<file path="src/rtl/adder_pkg.sv">
// Shared definitions for the AXI-Lite adder master: register map, response
// codes and the sequencing state enumeration.
package adder_pkg;

  localparam logic [7:0] OFF_OPA = 8'h00;
  localparam logic [7:0] OFF_OPB = 8'h04;
  localparam logic [7:0] OFF_SUM = 8'h08;
  localparam logic [7:0] OFF_OVF = 8'h0C;

  localparam int RESP_OKAY = 0;

  typedef enum logic [3:0] {
    IDLE,
    WR_A,
    WR_A_RESP,
    WR_B,
    WR_B_RESP,
    RD_SUM_AR,
    RD_SUM_R,
    RD_OVF_AR,
    RD_OVF_R,
    DONE
  } state_e;

  // Every state except IDLE and DONE waits on a slave handshake.
  function automatic logic is_wait_state(state_e s);
    return !(s == IDLE || s == DONE);
  endfunction

endpackage

</file>
<file path="src/rtl/axil_timeout_cnt.sv">
// Counts cycles spent in the current wait state; expired flags the last
// permitted cycle so the FSM can bail out on that edge.
module axil_timeout_cnt #(
  parameter int TIMEOUT_CYCLES = 256
) (
  input  logic clk,
  input  logic rst_n,
  input  logic restart,
  input  logic run,
  output logic expired
);

  localparam int CW = $clog2(TIMEOUT_CYCLES + 1);
  localparam logic [CW-1:0] LAST = CW'(TIMEOUT_CYCLES - 1);

  logic [CW-1:0] cnt;
  logic [CW-1:0] cur;

  // restart marks the first cycle of a freshly entered state
  assign cur     = restart ? '0 : cnt;
  assign expired = run && (cur == LAST);

  always_ff @(posedge clk or negedge rst_n) begin
    if (!rst_n) begin
      cnt <= '0;
    end else if (!run) begin
      cnt <= '0;
    end else if (cur != LAST) begin
      cnt <= cur + CW'(1);
    end
  end

endmodule

</file>
<file path="src/rtl/adder_master.sv">
// AXI-Lite master that writes two operands to a remote adder, reads back the
// sum and overflow flag, and reports completion, errors and timeouts.
module adder_master
  import adder_pkg::*;
#(
  parameter int DATA_WIDTH     = 32,
  parameter int ADDR_WIDTH     = 8,
  parameter int RESP_WIDTH     = 3,
  parameter int TIMEOUT_CYCLES = 256
) (
  input  logic                    m1_axi_aclk,
  input  logic                    m1_axi_aresetn,
  input  logic                    start,
  input  logic [DATA_WIDTH-1:0]   op_a,
  input  logic [DATA_WIDTH-1:0]   op_b,
  output logic                    busy,
  output logic                    done,
  output logic [DATA_WIDTH-1:0]   result,
  output logic                    overflow,
  output logic                    error,
  output logic [ADDR_WIDTH-1:0]   m1_axi_awaddr,
  output logic                    m1_axi_awvalid,
  input  logic                    m1_axi_awready,
  output logic [DATA_WIDTH-1:0]   m1_axi_wdata,
  output logic [DATA_WIDTH/8-1:0] m1_axi_wstrb,
  output logic                    m1_axi_wvalid,
  input  logic                    m1_axi_wready,
  input  logic [RESP_WIDTH-1:0]   m1_axi_bresp,
  input  logic                    m1_axi_bvalid,
  output logic                    m1_axi_bready,
  output logic [ADDR_WIDTH-1:0]   m1_axi_araddr,
  output logic                    m1_axi_arvalid,
  input  logic                    m1_axi_arready,
  input  logic [DATA_WIDTH-1:0]   m1_axi_rdata,
  input  logic [RESP_WIDTH-1:0]   m1_axi_rresp,
  input  logic                    m1_axi_rvalid,
  output logic                    m1_axi_rready
);

  localparam logic [RESP_WIDTH-1:0] OKAY = RESP_WIDTH'(RESP_OKAY);

  state_e                state;
  logic                  entered;
  logic                  aw_done, w_done;
  logic                  aw_ok, w_ok;
  logic                  tmo;
  logic                  wait_st;
  logic [DATA_WIDTH-1:0] opb_q;

  // AW and W complete independently; either may finish first
  assign aw_ok        = aw_done || (m1_axi_awvalid && m1_axi_awready);
  assign w_ok         = w_done  || (m1_axi_wvalid  && m1_axi_wready);
  assign wait_st      = is_wait_state(state);
  assign m1_axi_wstrb = '1;

  axil_timeout_cnt #(.TIMEOUT_CYCLES(TIMEOUT_CYCLES)) u_tmo (
    .clk     (m1_axi_aclk),
    .rst_n   (m1_axi_aresetn),
    .restart (entered),
    .run     (wait_st),
    .expired (tmo)
  );

  always_ff @(posedge m1_axi_aclk or negedge m1_axi_aresetn) begin
    if (!m1_axi_aresetn) begin
      state          <= IDLE;
      entered        <= 1'b0;
      aw_done        <= 1'b0;
      w_done         <= 1'b0;
      opb_q          <= '0;
      busy           <= 1'b0;
      done           <= 1'b0;
      error          <= 1'b0;
      overflow       <= 1'b0;
      result         <= '0;
      m1_axi_awaddr  <= '0;
      m1_axi_awvalid <= 1'b0;
      m1_axi_wdata   <= '0;
      m1_axi_wvalid  <= 1'b0;
      m1_axi_bready  <= 1'b0;
      m1_axi_araddr  <= '0;
      m1_axi_arvalid <= 1'b0;
      m1_axi_rready  <= 1'b0;
    end else begin
      done    <= 1'b0;
      entered <= 1'b0;
      case (state)
        IDLE: if (start) begin
          opb_q          <= op_b;
          error          <= 1'b0;
          busy           <= 1'b1;
          m1_axi_awaddr  <= ADDR_WIDTH'(OFF_OPA);
          m1_axi_wdata   <= op_a;
          m1_axi_awvalid <= 1'b1;
          m1_axi_wvalid  <= 1'b1;
          state          <= WR_A;
          entered        <= 1'b1;
        end
        WR_A, WR_B: begin
          if (aw_ok && w_ok) begin
            m1_axi_awvalid <= 1'b0;
            m1_axi_wvalid  <= 1'b0;
            aw_done        <= 1'b0;
            w_done         <= 1'b0;
            m1_axi_bready  <= 1'b1;
            state          <= (state == WR_A) ? WR_A_RESP : WR_B_RESP;
            entered        <= 1'b1;
          end else if (tmo) begin
            m1_axi_awvalid <= 1'b0;
            m1_axi_wvalid  <= 1'b0;
            aw_done        <= 1'b0;
            w_done         <= 1'b0;
            error          <= 1'b1;
            state          <= DONE;
          end else begin
            if (m1_axi_awvalid && m1_axi_awready) begin
              m1_axi_awvalid <= 1'b0;
              aw_done        <= 1'b1;
            end
            if (m1_axi_wvalid && m1_axi_wready) begin
              m1_axi_wvalid <= 1'b0;
              w_done        <= 1'b1;
            end
          end
        end
        WR_A_RESP, WR_B_RESP: begin
          if (m1_axi_bvalid) begin
            m1_axi_bready <= 1'b0;
            entered       <= 1'b1;
            if (m1_axi_bresp != OKAY) begin
              error <= 1'b1;
              state <= DONE;
            end else if (state == WR_A_RESP) begin
              m1_axi_awaddr  <= ADDR_WIDTH'(OFF_OPB);
              m1_axi_wdata   <= opb_q;
              m1_axi_awvalid <= 1'b1;
              m1_axi_wvalid  <= 1'b1;
              state          <= WR_B;
            end else begin
              m1_axi_araddr  <= ADDR_WIDTH'(OFF_SUM);
              m1_axi_arvalid <= 1'b1;
              state          <= RD_SUM_AR;
            end
          end else if (tmo) begin
            m1_axi_bready <= 1'b0;
            error         <= 1'b1;
            state         <= DONE;
          end
        end
        RD_SUM_AR, RD_OVF_AR: begin
          if (m1_axi_arready) begin
            m1_axi_arvalid <= 1'b0;
            m1_axi_rready  <= 1'b1;
            state          <= (state == RD_SUM_AR) ? RD_SUM_R : RD_OVF_R;
            entered        <= 1'b1;
          end else if (tmo) begin
            m1_axi_arvalid <= 1'b0;
            error          <= 1'b1;
            state          <= DONE;
          end
        end
        RD_SUM_R, RD_OVF_R: begin
          if (m1_axi_rvalid) begin
            m1_axi_rready <= 1'b0;
            entered       <= 1'b1;
            if (m1_axi_rresp != OKAY) begin
              error <= 1'b1;
              state <= DONE;
            end else if (state == RD_SUM_R) begin
              result         <= m1_axi_rdata;
              m1_axi_araddr  <= ADDR_WIDTH'(OFF_OVF);
              m1_axi_arvalid <= 1'b1;
              state          <= RD_OVF_AR;
            end else begin
              overflow <= m1_axi_rdata[0];
              state    <= DONE;
            end
          end else if (tmo) begin
            m1_axi_rready <= 1'b0;
            error         <= 1'b1;
            state         <= DONE;
          end
        end
        DONE: begin
          done  <= 1'b1;
          busy  <= 1'b0;
          state <= IDLE;
        end
        default: state <= IDLE;
      endcase
    end
  end

endmodule

</file>
<file path="config.mk">
export PLATFORM = ihp-sg13g2
export DESIGN_NAME = adder_master
export DESIGN_NICKNAME = d
export VERILOG_FILES = /design/src/rtl/adder_pkg.sv /design/src/rtl/axil_timeout_cnt.sv /design/src/rtl/adder_master.sv
export SDC_FILE = /design/constraint.sdc
export NUM_CORES = 1
export LEC_CHECK = 0
export BUFFER_PORTS_ARGS = -buffer_cell sg13g2_buf_4
export CAP_MARGIN = 20
export CELL_PAD_IN_SITES_DETAIL_PLACEMENT = 1
export CELL_PAD_IN_SITES_GLOBAL_PLACEMENT = 2
export CORE_MARGIN = 18
export CORE_UTILIZATION = 39
export CTS_BUF_LIST = sg13g2_buf_16
export DETAILED_ROUTE_END_ITERATION = 6
export HOLD_SLACK_MARGIN = 0.15
export PLACE_DENSITY = 0.91
export REMOVE_ABC_BUFFERS = 1
export SETUP_SLACK_MARGIN = 0.4
export SYNTH_ARGS = -nofsm -noshare
export SYNTH_HDL_FRONTEND = slang
export SYNTH_SLANG_ARGS = --single-unit
</file>
<file path="constraint.sdc">
create_clock -name m1_axi_aclk -period 2.4 [get_ports m1_axi_aclk]
set_input_delay 0.24 -clock m1_axi_aclk [delete_from_list [all_inputs] [get_ports m1_axi_aclk]]
set_output_delay 0.24 -clock m1_axi_aclk [all_outputs]
set_load 0.03 [all_outputs]
</file>
==> impl_metrics.toml <==
[final_layout]
final_common_cell = "buf_4"
n_antenna_cell = 0
syn_to_final_growth_pct = 50.6
finalNetCount = 875
fill_cells = 1508
most-common-layout-cells = "buf_4, mux2_1, dfrbpq_1, dlygate4sd3_1, buf_16"
layout-drive-gt1-share_pct = 32.9
fin_util_pct = 60.3

[pwr]
p_leak_uw = 0.778
total_power_uw = 10700
max-vdd-ir-drop_mv = 8.52
power_density_nw_per_um2 = 660

[grt]
grt_pass1_vias = 5152
grt.busiest_layer = "Metal2"
grt_overflow = 0
grt_use_total_pct = 9.83
grt_pass1_wl_um = 44500
gr-usage-metal4_pct = 0
antenna_found_initial = 0
metal3_usage_pct = 14.0
grt_max_degree = 17
globalRoutemetal2Util_pct = 26.8

[setup_path]
cpPeakStageDelay_ns = 0.26
cp_max_fo = 8
critical_path_required_ns = 2.56
worstPathCellList = "buf_1 > xor2_1 > and2_1 > buf_2 > buf_1 > mux2_1 > mux2_1"
r2r_start = "state[2]"
arrival_ns = 1.99
cp-start-kind = "flip-flop"
crit_start = "state[2]"
critPathKind = "reg2reg"
worstSetupEndpointType = "flip-flop"
slowest_stage = "and2_1"
crit_family = "buffers and inverters"
path_buf_inv = 3

[routing]
detail_route.wl_per_cell_um = 39.3
drc = 0
drt_wl_total_um = 30100
drtAntennaViolNets = 0
dr.pass1.iters = 4
drtIter0Drc = 216
num_vias = 4685
via_per_inst = 6.11

[clock_tree]
htreeDepth = 5
cts_tree = "built"
clock_latency_ns = 0.28
cts_buffers = 49
cts_num_sinks = 124
clockBufferDepth = 3
post_cts_resized = 0
clockRootBuffer = "buf_16"
clkTransAtPathRegs_ns = 0.02

[die]
core_area_um2 = 26900
start_util_pct = 40.0
rows = 43
taps = 0
die_area_um2 = 40900
die_h_um = 202
die_w_um = 202
pin_count = 203

[sta]
hold_violations = 0
clock_skew_ns = 0.00578
drv_fanout = 1
rsz0062_at_grt = "no"
hold_slack_ns = 0.159
tns_ns = 0
final_max_slew_viol_count = 0
relSlewSlack_pct = 84.7
setup_viol = 0
min_period_over_period_pct = 76.2
period_needed_ns = 1.83
tightest_slew_ns = 0.383
clock.fmax_mhz = 547

[place]
routabilityCongestion = 0.574
io_buffers = 185
dp_hpwl_um = 20000

[logic_synthesis]
synth_area_leaders = "dfrbpq_1, mux2_1, buf_16"
synth_compound_area_share_pct = 5.25
synth.area.mux_share_pct = 22.2
synthCells = 466
synth-seq-cells = 124
synth_xor_area_share_pct = 0.943
synth-seq-area-share_pct = 56.4
yosysTopAreaCell = "dfrbpq_1"
syn-cell-area_um2 = 10800
synth-simple-area-share_pct = 7.29
yosysWarningCount = 1
avgSynthCellArea_um2 = 23.1
synth_cell_types = 37
synth_ff_type = "dfrbpq_1"
synth_comb_area_leader = "multiplexers"
yosysTopAreaCellShare_pct = 56.4

[job]
max-cap-violations = 0

[status]
outcome = "finished, violations left"
violations = "max-fanout violations"

[hold_path]
hold_path.class = "in2reg"
worstHoldStart = "m1_axi_awready"
-- final timing paths --
kind | slack, ns | end | cells after the start
min in group asynchronous | 0.34 | result[14] | 2
max | 0.57 | m1_axi_wdata[15] | 7
min | 0.16 | aw_done | 3
max in group asynchronous | 1.45 | m1_axi_wdata[2] | 4
max reg2reg | 0.57 | m1_axi_wdata[15] | 7
min reg2reg | 0.29 | m1_axi_araddr[3] | 1
-- registers in the layout (all words and copies together) (netlist names) --
signal	cells
overflow	1
opb_q	32
m1_axi_arvalid	1
result	32
done	1
m1_axi_bready	1
m1_axi_wvalid	1
state	4
aw_done	1
w_done	1
error	1
busy	1
m1_axi_wdata	32
m1_axi_awaddr	1
m1_axi_awvalid	1
m1_axi_rready	1
u_tmo.cnt	9
entered	1
m1_axi_araddr	2
-- cells in the mapped netlist (all sizes together), types with 8 or more instances --
cell type,count
dfrbpq,124
o21ai,19
buf,46
a21oi,15
nor2b,9
nand2,14
mux2,132
and2,9
inv,20
nand3,11
a21o,8
nor2,17
-- worst min-delay path, cell delays in order --
cell,delay (ns)
buf_4,0.06
nand3_1,0.04
a21oi_1,0.06
-- stage by stage --
| stage | instance area [µm²] | worst slack [ns] | std cells |
|---|---|---|---|
| final | 16200 | 0.572 | 767 |
| after global routing | 16200 | 0.446 | 767 |
| after CTS | 16200 | 0.597 | 764 |
| after detailed placement | 13200 | 0.598 | 664 |
| after global placement | 13200 | 0.638 | 664 |
| after floorplan | 10200 | 0.245 | 435 |
-- cell type report --
| class | count | area (µm²) | share of cell area (%) |
|---|---|---|---|
| Timing Repair Buffer | 279 | 3830 | 23.6 |
| Multi-Input combinational cell | 274 | 3850 | 23.7 |
| Inverter | 20 | 109 | 0.671 |
| Tie cell | 17 | 123 | 0.760 |
| Sequential cell | 124 | 6070 | 37.4 |
| Clock inverter | 4 | 21.8 | 0.134 |
| Clock buffer | 49 | 2220 | 13.7 |
-- repair_timing --
item | 4_1_cts | 5_1_grt
setup buffers | 0 | 0
hold endpoints to repair | 47 | 3
hold buffers | 47 | 3
-- layer usage --
layer,vias up,routed length [µm]
Metal1,2308,-
Metal2,2292,17600
Metal3,85,12000
Metal4,0,510
Metal5,-,0
-- report_power, final --
group | internal [µW] | total (µW) | switching [µW]
Combinational | 1310 | 2610 | 1300
Sequential | 3810 | 4150 | 335
Clock | 2960 | 3960 | 1000
Total | 8080 | 10700 | 2630
-- cells by family (layout without fill, tap and decap cells) --
family | Yosys count | in the layout
AOI/OAI and AO/OA | 53 | 53
xor gates and xnor gates | 7 | 7
buffers and inverters | 66 | 352
DFF | 124 | 124
muxes | 132 | 132
other | 2 | 17
and+or+nand+nor | 82 | 82
No activity file was read; power rests on OpenSTA's default activity.
